--- config.mk ---
export PLATFORM = ihp-sg13g2
export DESIGN_NAME = id_ex_stage_reg_flat
export DESIGN_NICKNAME = d
export VERILOG_FILES = /design/src/rtl/lapido_pkg.sv /design/src/rtl/id_ex_stage_reg_if.sv /design/src/rtl/id_ex_stage_reg_hazard_detect.sv /design/src/rtl/id_ex_stage_reg.sv /design/src/flat_wrapper.sv
export SDC_FILE = /design/constraint.sdc
export NUM_CORES = 1
export LEC_CHECK = 0
export ABC_AREA = 1
export ABC_CLOCK_PERIOD_IN_PS = 2100
export BUFFER_PORTS_ARGS = -buffer_cell sg13g2_buf_2
export CAP_MARGIN = 20
export CORE_ASPECT_RATIO = 0.6
export CORE_UTILIZATION = 51
export CTS_CLUSTER_DIAMETER = 40
export CTS_CLUSTER_SIZE = 7
export DETAILED_ROUTE_END_ITERATION = 6
export PLACE_DENSITY = 0.83
export SYNTH_ARGS = -nofsm -noshare
export SYNTH_HDL_FRONTEND = slang
export SYNTH_SLANG_ARGS = --single-unit
--- constraint.sdc ---
create_clock -name clk -period 2.1 [get_ports clk]
set_clock_uncertainty 0.1 [all_clocks]
set_input_delay 0.105 -clock clk [delete_from_list [all_inputs] [get_ports clk]]
set_output_delay 0.105 -clock clk [all_outputs]
set_load 0.02 [all_outputs]
--- src/rtl/lapido_pkg.sv ---
// rtl/lapido_pkg.sv - shared widths and ID/EX control bundle for the lapido pipeline.
package lapido_pkg;

    localparam int DATA_W  = 16;
    localparam int REG_W   = 4;
    localparam int ALUOP_W = 4;

    typedef struct packed {
        logic               valid;
        logic               regWrite;
        logic               memRead;
        logic               memWrite;
        logic [ALUOP_W-1:0] aluOp;
    } id_ex_ctrl_t;

    localparam id_ex_ctrl_t CTRL_BUBBLE = '0;

endpackage

--- src/rtl/id_ex_stage_reg_if.sv ---
// rtl/id_ex_stage_reg_if.sv - ID-side inputs and EX-side outputs of the ID/EX register.
// stall_count exists only when ID_EX_STALL_COUNT_EN is defined.
interface id_ex_stage_reg_if;
    import lapido_pkg::*;

    logic               id_valid;
    logic               id_regWrite;
    logic               id_memRead;
    logic               id_memWrite;
    logic               id_useB;
    logic [ALUOP_W-1:0] id_aluOp;
    logic [REG_W-1:0]   id_registerA;
    logic [REG_W-1:0]   id_registerB;
    logic [REG_W-1:0]   id_registerRD;
    logic [DATA_W-1:0]  id_dataA;
    logic [DATA_W-1:0]  id_dataB;
    logic [DATA_W-1:0]  id_imm;
    logic               flush;
    logic               mem_hold;

    logic               id_ex_valid;
    logic               id_ex_regWrite;
    logic               id_ex_memRead;
    logic               id_ex_memWrite;
    logic [ALUOP_W-1:0] id_ex_aluOp;
    logic [REG_W-1:0]   id_ex_registerA;
    logic [REG_W-1:0]   id_ex_registerB;
    logic [REG_W-1:0]   id_ex_registerRD;
    logic [DATA_W-1:0]  id_ex_dataA;
    logic [DATA_W-1:0]  id_ex_dataB;
    logic [DATA_W-1:0]  id_ex_imm;
    logic               stall;
`ifdef ID_EX_STALL_COUNT_EN
    logic [15:0]        stall_count;
`endif

    modport master (
        output id_valid, id_regWrite, id_memRead, id_memWrite, id_useB, id_aluOp,
               id_registerA, id_registerB, id_registerRD, id_dataA, id_dataB, id_imm,
               flush, mem_hold,
        input  id_ex_valid, id_ex_regWrite, id_ex_memRead, id_ex_memWrite, id_ex_aluOp,
               id_ex_registerA, id_ex_registerB, id_ex_registerRD,
               id_ex_dataA, id_ex_dataB, id_ex_imm,
               stall
`ifdef ID_EX_STALL_COUNT_EN
        , input stall_count
`endif
    );

    modport slave (
        input  id_valid, id_regWrite, id_memRead, id_memWrite, id_useB, id_aluOp,
               id_registerA, id_registerB, id_registerRD, id_dataA, id_dataB, id_imm,
               flush, mem_hold,
        output id_ex_valid, id_ex_regWrite, id_ex_memRead, id_ex_memWrite, id_ex_aluOp,
               id_ex_registerA, id_ex_registerB, id_ex_registerRD,
               id_ex_dataA, id_ex_dataB, id_ex_imm,
               stall
`ifdef ID_EX_STALL_COUNT_EN
        , output stall_count
`endif
    );

endinterface

--- src/rtl/id_ex_stage_reg_hazard_detect.sv ---
// rtl/id_ex_stage_reg_hazard_detect.sv - combinational load-use detection between ID and EX.
module hazard_detect
    import lapido_pkg::*;
(
    input  logic             id_valid,
    input  logic             id_useB,
    input  logic [REG_W-1:0] id_registerA,
    input  logic [REG_W-1:0] id_registerB,
    input  logic             ex_valid,
    input  logic             ex_memRead,
    input  logic             ex_regWrite,
    input  logic [REG_W-1:0] ex_registerRD,
    output logic             load_use
);

    logic match_a;
    logic match_b;

    assign match_a  = (ex_registerRD == id_registerA);
    // registerB only counts when the ID instruction actually reads it
    assign match_b  = id_useB & (ex_registerRD == id_registerB);
    assign load_use = id_valid & ex_valid & ex_memRead & ex_regWrite & (match_a | match_b);

endmodule

--- src/rtl/id_ex_stage_reg.sv ---
// rtl/id_ex_stage_reg.sv - ID/EX pipeline register with load-use bubble, flush and hold.
// Optional stall_count (load-use bubbles, saturating) enabled by ID_EX_STALL_COUNT_EN.
module id_ex_stage_reg
    import lapido_pkg::*;
(
    input logic              clk,
    input logic              reset,
    id_ex_stage_reg_if.slave bus
);

    id_ex_ctrl_t       ctrl_q;
    id_ex_ctrl_t       id_ctrl;
    logic [REG_W-1:0]  reg_a_q;
    logic [REG_W-1:0]  reg_b_q;
    logic [REG_W-1:0]  reg_rd_q;
    logic [DATA_W-1:0] data_a_q;
    logic [DATA_W-1:0] data_b_q;
    logic [DATA_W-1:0] imm_q;
    logic              load_use;

    hazard_detect u_hazard_detect (
        .id_valid      (bus.id_valid),
        .id_useB       (bus.id_useB),
        .id_registerA  (bus.id_registerA),
        .id_registerB  (bus.id_registerB),
        .ex_valid      (ctrl_q.valid),
        .ex_memRead    (ctrl_q.memRead),
        .ex_regWrite   (ctrl_q.regWrite),
        .ex_registerRD (reg_rd_q),
        .load_use      (load_use)
    );

    // An invalid ID slot always enters EX as a bubble, whatever its control bits say
    always_comb begin
        id_ctrl = CTRL_BUBBLE;
        if (bus.id_valid) begin
            id_ctrl.valid    = 1'b1;
            id_ctrl.regWrite = bus.id_regWrite;
            id_ctrl.memRead  = bus.id_memRead;
            id_ctrl.memWrite = bus.id_memWrite;
            id_ctrl.aluOp    = bus.id_aluOp;
        end
    end

    // Priority: flush > mem_hold > load_use > normal load; data only moves on a normal load
    always_ff @(posedge clk or posedge reset) begin
        if (reset) begin
            ctrl_q   <= CTRL_BUBBLE;
            reg_a_q  <= '0;
            reg_b_q  <= '0;
            reg_rd_q <= '0;
            data_a_q <= '0;
            data_b_q <= '0;
            imm_q    <= '0;
        end else if (bus.flush) begin
            ctrl_q <= CTRL_BUBBLE;
        end else if (!bus.mem_hold) begin
            if (load_use) begin
                ctrl_q <= CTRL_BUBBLE;
            end else begin
                ctrl_q   <= id_ctrl;
                reg_a_q  <= bus.id_registerA;
                reg_b_q  <= bus.id_registerB;
                reg_rd_q <= bus.id_registerRD;
                data_a_q <= bus.id_dataA;
                data_b_q <= bus.id_dataB;
                imm_q    <= bus.id_imm;
            end
        end
    end

    assign bus.stall = ~reset & ~bus.flush & (bus.mem_hold | load_use);

    assign bus.id_ex_valid      = ctrl_q.valid;
    assign bus.id_ex_regWrite   = ctrl_q.regWrite;
    assign bus.id_ex_memRead    = ctrl_q.memRead;
    assign bus.id_ex_memWrite   = ctrl_q.memWrite;
    assign bus.id_ex_aluOp      = ctrl_q.aluOp;
    assign bus.id_ex_registerA  = reg_a_q;
    assign bus.id_ex_registerB  = reg_b_q;
    assign bus.id_ex_registerRD = reg_rd_q;
    assign bus.id_ex_dataA      = data_a_q;
    assign bus.id_ex_dataB      = data_b_q;
    assign bus.id_ex_imm        = imm_q;

`ifdef ID_EX_STALL_COUNT_EN
    logic [15:0] stall_count_q;

    always_ff @(posedge clk or posedge reset) begin
        if (reset) begin
            stall_count_q <= '0;
        end else if (!bus.flush && !bus.mem_hold && load_use && stall_count_q != 16'hFFFF) begin
            stall_count_q <= stall_count_q + 16'd1;
        end
    end

    assign bus.stall_count = stall_count_q;
`endif

endmodule
--- src/flat_wrapper.sv ---
// flat-port wrapper written by rule: the top's interface ports become plain ports
module id_ex_stage_reg_flat import lapido_pkg::*;
  (clk, reset, bus_id_valid, bus_id_regWrite, bus_id_memRead, bus_id_memWrite, bus_id_useB, bus_id_aluOp, bus_id_registerA, bus_id_registerB, bus_id_registerRD, bus_id_dataA, bus_id_dataB, bus_id_imm, bus_flush, bus_mem_hold, bus_id_ex_valid, bus_id_ex_regWrite, bus_id_ex_memRead, bus_id_ex_memWrite, bus_id_ex_aluOp, bus_id_ex_registerA, bus_id_ex_registerB, bus_id_ex_registerRD, bus_id_ex_dataA, bus_id_ex_dataB, bus_id_ex_imm, bus_stall);
  id_ex_stage_reg_if bus_i ();
  input logic clk;
  input logic reset;
  input wire logic [$bits(bus_i.id_valid)-1:0] bus_id_valid;
  input wire logic [$bits(bus_i.id_regWrite)-1:0] bus_id_regWrite;
  input wire logic [$bits(bus_i.id_memRead)-1:0] bus_id_memRead;
  input wire logic [$bits(bus_i.id_memWrite)-1:0] bus_id_memWrite;
  input wire logic [$bits(bus_i.id_useB)-1:0] bus_id_useB;
  input wire logic [$bits(bus_i.id_aluOp)-1:0] bus_id_aluOp;
  input wire logic [$bits(bus_i.id_registerA)-1:0] bus_id_registerA;
  input wire logic [$bits(bus_i.id_registerB)-1:0] bus_id_registerB;
  input wire logic [$bits(bus_i.id_registerRD)-1:0] bus_id_registerRD;
  input wire logic [$bits(bus_i.id_dataA)-1:0] bus_id_dataA;
  input wire logic [$bits(bus_i.id_dataB)-1:0] bus_id_dataB;
  input wire logic [$bits(bus_i.id_imm)-1:0] bus_id_imm;
  input wire logic [$bits(bus_i.flush)-1:0] bus_flush;
  input wire logic [$bits(bus_i.mem_hold)-1:0] bus_mem_hold;
  output wire logic [$bits(bus_i.id_ex_valid)-1:0] bus_id_ex_valid;
  output wire logic [$bits(bus_i.id_ex_regWrite)-1:0] bus_id_ex_regWrite;
  output wire logic [$bits(bus_i.id_ex_memRead)-1:0] bus_id_ex_memRead;
  output wire logic [$bits(bus_i.id_ex_memWrite)-1:0] bus_id_ex_memWrite;
  output wire logic [$bits(bus_i.id_ex_aluOp)-1:0] bus_id_ex_aluOp;
  output wire logic [$bits(bus_i.id_ex_registerA)-1:0] bus_id_ex_registerA;
  output wire logic [$bits(bus_i.id_ex_registerB)-1:0] bus_id_ex_registerB;
  output wire logic [$bits(bus_i.id_ex_registerRD)-1:0] bus_id_ex_registerRD;
  output wire logic [$bits(bus_i.id_ex_dataA)-1:0] bus_id_ex_dataA;
  output wire logic [$bits(bus_i.id_ex_dataB)-1:0] bus_id_ex_dataB;
  output wire logic [$bits(bus_i.id_ex_imm)-1:0] bus_id_ex_imm;
  output wire logic [$bits(bus_i.stall)-1:0] bus_stall;
  assign bus_i.id_valid = bus_id_valid;
  assign bus_i.id_regWrite = bus_id_regWrite;
  assign bus_i.id_memRead = bus_id_memRead;
  assign bus_i.id_memWrite = bus_id_memWrite;
  assign bus_i.id_useB = bus_id_useB;
  assign bus_i.id_aluOp = bus_id_aluOp;
  assign bus_i.id_registerA = bus_id_registerA;
  assign bus_i.id_registerB = bus_id_registerB;
  assign bus_i.id_registerRD = bus_id_registerRD;
  assign bus_i.id_dataA = bus_id_dataA;
  assign bus_i.id_dataB = bus_id_dataB;
  assign bus_i.id_imm = bus_id_imm;
  assign bus_i.flush = bus_flush;
  assign bus_i.mem_hold = bus_mem_hold;
  assign bus_id_ex_valid = bus_i.id_ex_valid;
  assign bus_id_ex_regWrite = bus_i.id_ex_regWrite;
  assign bus_id_ex_memRead = bus_i.id_ex_memRead;
  assign bus_id_ex_memWrite = bus_i.id_ex_memWrite;
  assign bus_id_ex_aluOp = bus_i.id_ex_aluOp;
  assign bus_id_ex_registerA = bus_i.id_ex_registerA;
  assign bus_id_ex_registerB = bus_i.id_ex_registerB;
  assign bus_id_ex_registerRD = bus_i.id_ex_registerRD;
  assign bus_id_ex_dataA = bus_i.id_ex_dataA;
  assign bus_id_ex_dataB = bus_i.id_ex_dataB;
  assign bus_id_ex_imm = bus_i.id_ex_imm;
  assign bus_stall = bus_i.stall;
  id_ex_stage_reg u_core (.clk(clk), .reset(reset), .bus(bus_i));
endmodule
==> flow_summary_export.csv, run 1 <==
group,metric,value,unit
synth,synth-seq-cells,68,
sta,final.period_utilization,0.793,
final_layout,final_cell_mix,"144 x buf_2, 123 x nand2_2, 71 x dlygate4sd3_1",
final_layout,fin_nets,656,
sta,rsz0062_at_grt,"no",
global_route,globalRouteTotalUtil,0.106,
sta,layout_min_cycle_time,1.67,ns
synth,synthCells,327,
synth,ys_warn_count,1,
place,dp_hpwl,11.8,mm
clocking,cts.clk_slew.worst_paths,0.03,ns
final_layout,utilization,0.796,
global_route,grt_pass1_wl,25.1,mm
clocking,cts-root-buf,"buf_8",
sta,final.setup.tns,0,ns
route,wl_metal2,8.77,mm
final_layout,final_cells,593,
die,tap_cells,0,
global_route,grt_pass1_vias,3481,
synth,syn_area,6240,um2
die,start_util,0.528,
synth,avgSynthCellArea,19.1,um2
synth,yosysUniqueCellTypes,20,
critical_path,cp_max_fo,8,
place,preCtsSetupSlack,0.490,ns
power_and_ir_drop,finalPower,4.19,mW
critical_path,cp.required,2.17,ns
die,io_pins,142,
power_and_ir_drop,peakVddDrop,0.00778,V
final_layout,fill_cells,457,
place,post_dp_cell_area,7430,um2
place,dp_cells,493,
route,drt_iter0_markers,202,
die,die_area,21500,um2
clocking,clockBufferDepth,2,
route,highest_layer,"Metal4",
route,wl,16.8,mm
sta,fmax,0.600,GHz
power_and_ir_drop,p_leak,248,nW
sta,hold_viol_final,0,
global_route,overflow,0,
clocking,cts_buffers,17,
sta,drv_fanout,1,
hold_path,hold_path.class,"in -> async",
sta,setup_viol,0,
sta,fin_ws,0.434,ns
critical_path,r2r_cells,9,
synth,synth_fp_nets,400,
clocking,cts_resized,0,
power_and_ir_drop,power_density,445,nW/um2
run_status,status,"complete, but fails checks",
clocking,clock_sinks,68,
clocking,cts_tree,"built",
route,antenna_left,0,
route,dr_wl_metal3,7.46,mm
synth,synth.largest_area_cell,"dfrbpq_1",
route,dr.pass1.iters,4,
place,portBuffers,141,
sta,max_slew.worst_pin.slew,0.306,ns
sta,hold-worst-slack,0.0411,ns
die,coreArea,11800,um2
critical_path,critical_path_class,"in -> reg",
route,wl_per_cell,28.3,um
route,vias,3358,
die,die_h,121,um
clocking,h-tree-depth,4,
route,viasPerCell,5.66,
synth,synth_top_cell_area_share,0.534,
die,rows,22,
critical_path,crit_path_start_kind,"primary input",
route,drt_drc_violations_left,0,
global_route,grt_max_degree,17,
final_layout,postLayoutCellArea,9410,um2
clocking,cts_setup_buffers,0,
final_layout,area_growth,50.8,%
sta,slew_headroom,0.878,
place,gp_congestion,0.584,
critical_path,crit_arrival,1.74,ns
clocking,clock_latency,0.29,ns
run_status,violations,"fanout limit",
synth,yosysSeqAreaShare,0.534,
flow_run,maxCapViolCount,0,
critical_path,endpoint_kind,"register",
route,wl_metal4,537,um
sta,drv_slew,0,
synth,yosys-top-cells-area,"dfrbpq_1 53%, nand2_2 21%, nand4_1 12%",
final_layout,diodes,0,
final_layout,final_common_cell,"buf_2",
global_route,antenna_found_initial,0,
final_layout,layout-drive-gt1-share,0.484,
die,die_x,178,um
## registers in the layout, summed over array words and instances (netlist names)
| register | count |
|---|---|
| u_core.bus.id_ex_regWrite | 1 |
| u_core.bus.id_ex_dataB | 16 |
| u_core.bus.id_ex_registerA | 4 |
| u_core.bus.id_ex_memWrite | 1 |
| u_core.bus.id_ex_registerB | 4 |
| u_core.bus.id_ex_dataA | 16 |
| u_core.bus.id_ex_registerRD | 4 |
| u_core.bus.id_ex_memRead | 1 |
| u_core.bus.id_ex_imm | 16 |
| u_core.bus.id_ex_valid | 1 |
| u_core.bus.id_ex_aluOp | 4 |
## area by class of cell
class	instances	area [um2]	share of cell area
Clock buffer	17	749	0.0797
Clock inverter	12	65.3	0.00694
Inverter	4	25.4	0.00270
Multi-Input combinational cell	228	2410	0.257
Sequential cell	68	3330	0.354
Timing Repair Buffer	264	2820	0.300
## worst paths after layout
check	end	slack, ns	from
min	u_core.bus.id_ex_aluOp[2]	0.04	reset
max	u_core.bus.id_ex_imm[8]	0.43	bus_id_registerB[1]
min reg2reg	u_core.bus.id_ex_dataB[6]	0.19	u_core.bus.id_ex_dataB[6]
max reg2reg	u_core.bus.id_ex_imm[8]	0.44	u_core.bus.id_ex_registerRD[3]
min in group clk	u_core.bus.id_ex_valid	0.07	bus_flush
max in group asynchronous	u_core.bus.id_ex_dataA[13]	1.28	reset
## cell usage after synthesis (all sizes together)
library cell  number
dfrbpq            68
nand4             67
buf               27
nor2b              2
a21oi              1
nand3              1
xor2               5
nand2            143
xnor2              2
and4               1
nor2               4
nor3               1
inv                4
o21ai              1
## what timing repair did
item                       4_1_cts  5_1_grt
hold buffers                    71        0
hold endpoints to repair        68        0
setup endpoints to repair        0        0
## logic make-up (layout without fill, tap and decap cells)
| group | Yosys count | count (layout) | synth area share |
|---|---|---|---|
| xor+xnor | 7 | 7 | 0.0163 |
| simple gates | 219 | 219 | 0.368 |
| compound gates | 2 | 2 | 0.00291 |
| flops | 68 | 68 | 0.534 |
| buf+inv | 31 | 297 | 0.0791 |
## layer usage
layer	GRT usage	up-vias
Metal1	-	1695
Metal2	0.271	1551
Metal3	0.164	112
Metal4	0.00174	0
Metal5	0	-
## report_power, final
group	switching [mW]	internal [mW]	total, mW
clock network	0.467	1.15	1.62
registers	0.0769	1.92	2.00
logic	0.294	0.276	0.570
## critical path: stages
cell and delay, ns:
dlygate4sd3_1 0.34, buf_2 0.07, inv_1 0.04, o21ai_1 0.10, nor2_1 0.06, nand2_1 0.05, nand2_2 0.06, nand2_2 0.09
buf_1 0.17, nand4_1 0.15, dlygate4sd3_1 0.45, nand2_2 0.04
(Power assumes the default switching activity.)
==> run 2: changes to the inputs <==
--- a/config.mk
+++ b/config.mk
@@ -5,16 +5,16 @@
 export SDC_FILE = /design/constraint.sdc
 export NUM_CORES = 1
 export LEC_CHECK = 0
-export ABC_AREA = 1
-export ABC_CLOCK_PERIOD_IN_PS = 2100
+export ABC_AREA = 0
+export ABC_CLOCK_PERIOD_IN_PS = 1560
 export BUFFER_PORTS_ARGS = -buffer_cell sg13g2_buf_2
 export CAP_MARGIN = 20
 export CORE_ASPECT_RATIO = 0.6
-export CORE_UTILIZATION = 51
+export CORE_UTILIZATION = 48
 export CTS_CLUSTER_DIAMETER = 40
 export CTS_CLUSTER_SIZE = 7
 export DETAILED_ROUTE_END_ITERATION = 6
-export PLACE_DENSITY = 0.83
+export PLACE_DENSITY = 0.82
 export SYNTH_ARGS = -nofsm -noshare
 export SYNTH_HDL_FRONTEND = slang
 export SYNTH_SLANG_ARGS = --single-unit
==> constraint.sdc (replaced) <==
create_clock -name clk -period 1.56 [get_ports clk]
set_clock_uncertainty 0.1 [all_clocks]
set_input_delay 0.078 -clock clk [delete_from_list [all_inputs] [get_ports clk]]
set_output_delay 0.078 -clock clk [all_outputs]
set_load 0.02 [all_outputs]
==> run 2 against run 1 <==
Total power rose by 13%. Count of clock-buffer cells in the layout did not move. Sequential cell count unchanged. Cell area decreased by 16%. Register-to-register slack worse by 0.38 ns. Setup slack got worse by 0.37 ns. The flow still finishes with violations (fanout limit). Combinational power rose by 33%.
==> flow_summary_export.csv, run 2 <==
group,metric,value,unit
sta,hold_viol_final,0,
critical_path,startpoint,"u_core.bus.id_ex_registerRD[1]",
synth,yosys_most_used_dff,"dfrbpq_1",
sta,drv_fanout,1,
sta,drv_slew,0,
synth,synth.largest_area_cell,"dfrbpq_1",
final_layout,final_cell_mix,"148 x buf_2, 68 x dlygate4sd3_1, 65 x dfrbpq_1",
critical_path,r2r_slack,0.06,ns
synth,synth-simple-area-share,0.0315,
synth,synth.most_common_cell,"dfrbpq_1",
run_status,status,"complete, but fails checks",
clocking,clock_sinks,68,
sta,max_slew.worst_pin.slew,0.344,ns
critical_path,crit_path_start_kind,"register",
sta,final.period_utilization,0.960,
route,drt_drc_violations_left,0,
place,portBuffers,141,
global_route,globalRouteTotalUtil,0.0981,
die,start_util,0.510,
power_and_ir_drop,power_density,598,nW/um2
die,die_x,168,um
sta,layout_min_cycle_time,1.50,ns
global_route,grt_max_degree,17,
clocking,cts.clk_slew.worst_paths,0.03,ns
route,wl_per_cell,32.9,um
synth,synth_top_cell_area_share,0.650,
synth,yosys-top-cells-area,"dfrbpq_1 65%, mux2_1 21%, buf_16 5.3%",
place,gp_congestion,0.570,
synth,synth_fp_nets,244,
die,die_area,19400,um2
synth,synthXorXnorAreaFrac,0.0227,
hold_path,holdPathStages,5,
synth,yosysUniqueCellTypes,17,
critical_path,r2r_start,"u_core.bus.id_ex_registerRD[1]",
clocking,clock_latency,0.33,ns
power_and_ir_drop,p_leak,225,nW
run_status,violations,"fanout limit",
critical_path,r2r_cells,8,
final_layout,area_growth,55.0,%
route,dr.pass1.iters,4,
critical_path,reg2reg_to,"u_core.bus.id_ex_dataA[12]",
final_layout,fin_nets,488,
route,wl,14.0,mm
route,viasPerCell,5.48,
global_route,antenna_found_initial,0,
synth,synth_mux_area_frac,0.212,
synth,yosysSeqAreaShare,0.650,
global_route,overflow,0,
place,preCtsSetupSlack,-0.00299,ns
place,dp_hpwl,9.18,mm
route,vias,2327,
synth,synthCells,171,
clocking,h-tree-depth,4,
clocking,cts_buffers,17,
clocking,cts_tree,"built",
critical_path,critical_path_class,"reg -> reg",
sta,fin_ws,0.0626,ns
synth,syn_area,5120,um2
flow_run,maxCapViolCount,0,
clocking,cts-root-buf,"buf_4",
die,io_pins,142,
hold_path,min_to,"u_core.bus.id_ex_dataA[4]",
die,die_h,115,um
final_layout,final_common_cell,"buf_2",
final_layout,diodes,0,
sta,final.setup.tns,0,ns
sta,setup_viol,0,
critical_path,cp_max_fo,8,
global_route,grt_pass1_wl,20.0,mm
final_layout,fill_cells,333,
critical_path,crit_arrival,1.60,ns
die,tap_cells,0,
sta,hold-worst-slack,0.0514,ns
clocking,clockBufferDepth,2,
synth,avgSynthCellArea,30.0,um2
sta,slew_headroom,0.863,
synth,synth_comb_area_leader,"multiplexers",
critical_path,endpoint_kind,"register",
critical_path,cp.required,1.66,ns
sta,fmax,0.668,GHz
power_and_ir_drop,peakVddDrop,0.00610,V
synth,synth_common_cells,"68 x dfrbpq_1, 60 x mux2_1, 9 x and2_1",
synth,ys_warn_count,1,
route,antenna_left,0,
synth,synth-seq-cells,68,
hold_path,hold_path.class,"in -> reg",
route,drt_iter0_markers,103,
hold_path,hp-start,"bus_mem_hold",
global_route,grt_pass1_vias,2578,
die,coreArea,10100,um2
final_layout,layout-drive-gt1-share,0.419,
synth,synth_compound_area_frac,0.0227,
die,rows,20,
[run 2: through the flow]
stage / util / instances / cell area, um2 / power, mW
2_1_floorplan: - / 171 / 5130 / 3.06
3_3_place_gp: 0.630 / 326 / 6330 / 3.34
3_5_place_dp: 0.631 / 327 / 6340 / 3.35
4_1_cts: 0.787 / 424 / 7910 / 4.74
5_1_grt: 0.790 / 425 / 7940 / 4.90
6_report: 0.790 / 425 / 7940 / 4.75
[run 2: logic make-up after synthesis]
family	Yosys count
mux	60
xor+xnor	8
compound gates	9
buf+inv	9
flops	68
simple gates	17
[run 2: where the power goes]
group / internal, mW / total (mW) / switching [mW]
clock: 0.794 / 1.28 / 0.489
combinational: 0.413 / 0.756 / 0.343
sequential: 2.61 / 2.71 / 0.0954
[run 2: what timing repair did]
action | CTS | global route
setup buffers | 0 | 1
setup endpoints to repair | 8 | 9
pin swaps | 0 | 5
hold buffers | 68 | 0
endpoints found under the hold margin | 72 | 0
resized for setup | 1 | 6
[run 2: cell type report]
type / count / area, um2 / share of cell area
Timing Repair Buffer: 233 / 2640 / 0.332
Multi-Input combinational cell: 94 / 1500 / 0.189
Clock inverter: 12 / 65.3 / 0.00823
Clock buffer: 17 / 392 / 0.0494
Sequential cell: 68 / 3340 / 0.420
Inverter: 1 / 7.26 / 0.000914
[run 2: how the worst max path moves through the flow]
stage,end,depth (start not counted)
4_1_cts,bus_stall,6
6_report,u_core.bus.id_ex_dataA[12],8
3_5_place_dp,u_core.bus.id_ex_dataB[2],8
5_1_grt,u_core.bus.id_ex_dataA[12],8
3_3_place_gp,u_core.bus.id_ex_dataA[6],7
2_1_floorplan,u_core.bus.id_ex_registerRD[3],7
[run 2: per-layer routing]
| metal | vias up | routed length, um | track usage |
|---|---|---|---|
| Metal2 | 1125 | 7130 | 0.241 |
| Metal3 | 49 | 6550 | 0.161 |
| Metal1 | 1151 | - | - |
| Metal4 | 2 | 293 | 0.00150 |
| Metal5 | - | 5 | 0 |
[run 2: worst max-delay path, stage by stage, from the launching register on]
cell and delay, ns:
dfrbpq_1 0.23, xor2_1 0.15, nor3_1 0.07, a221oi_1 0.21
nand2b_2 0.10, buf_1 0.10, buf_8 0.09, buf_2 0.14
mux2_1 0.18
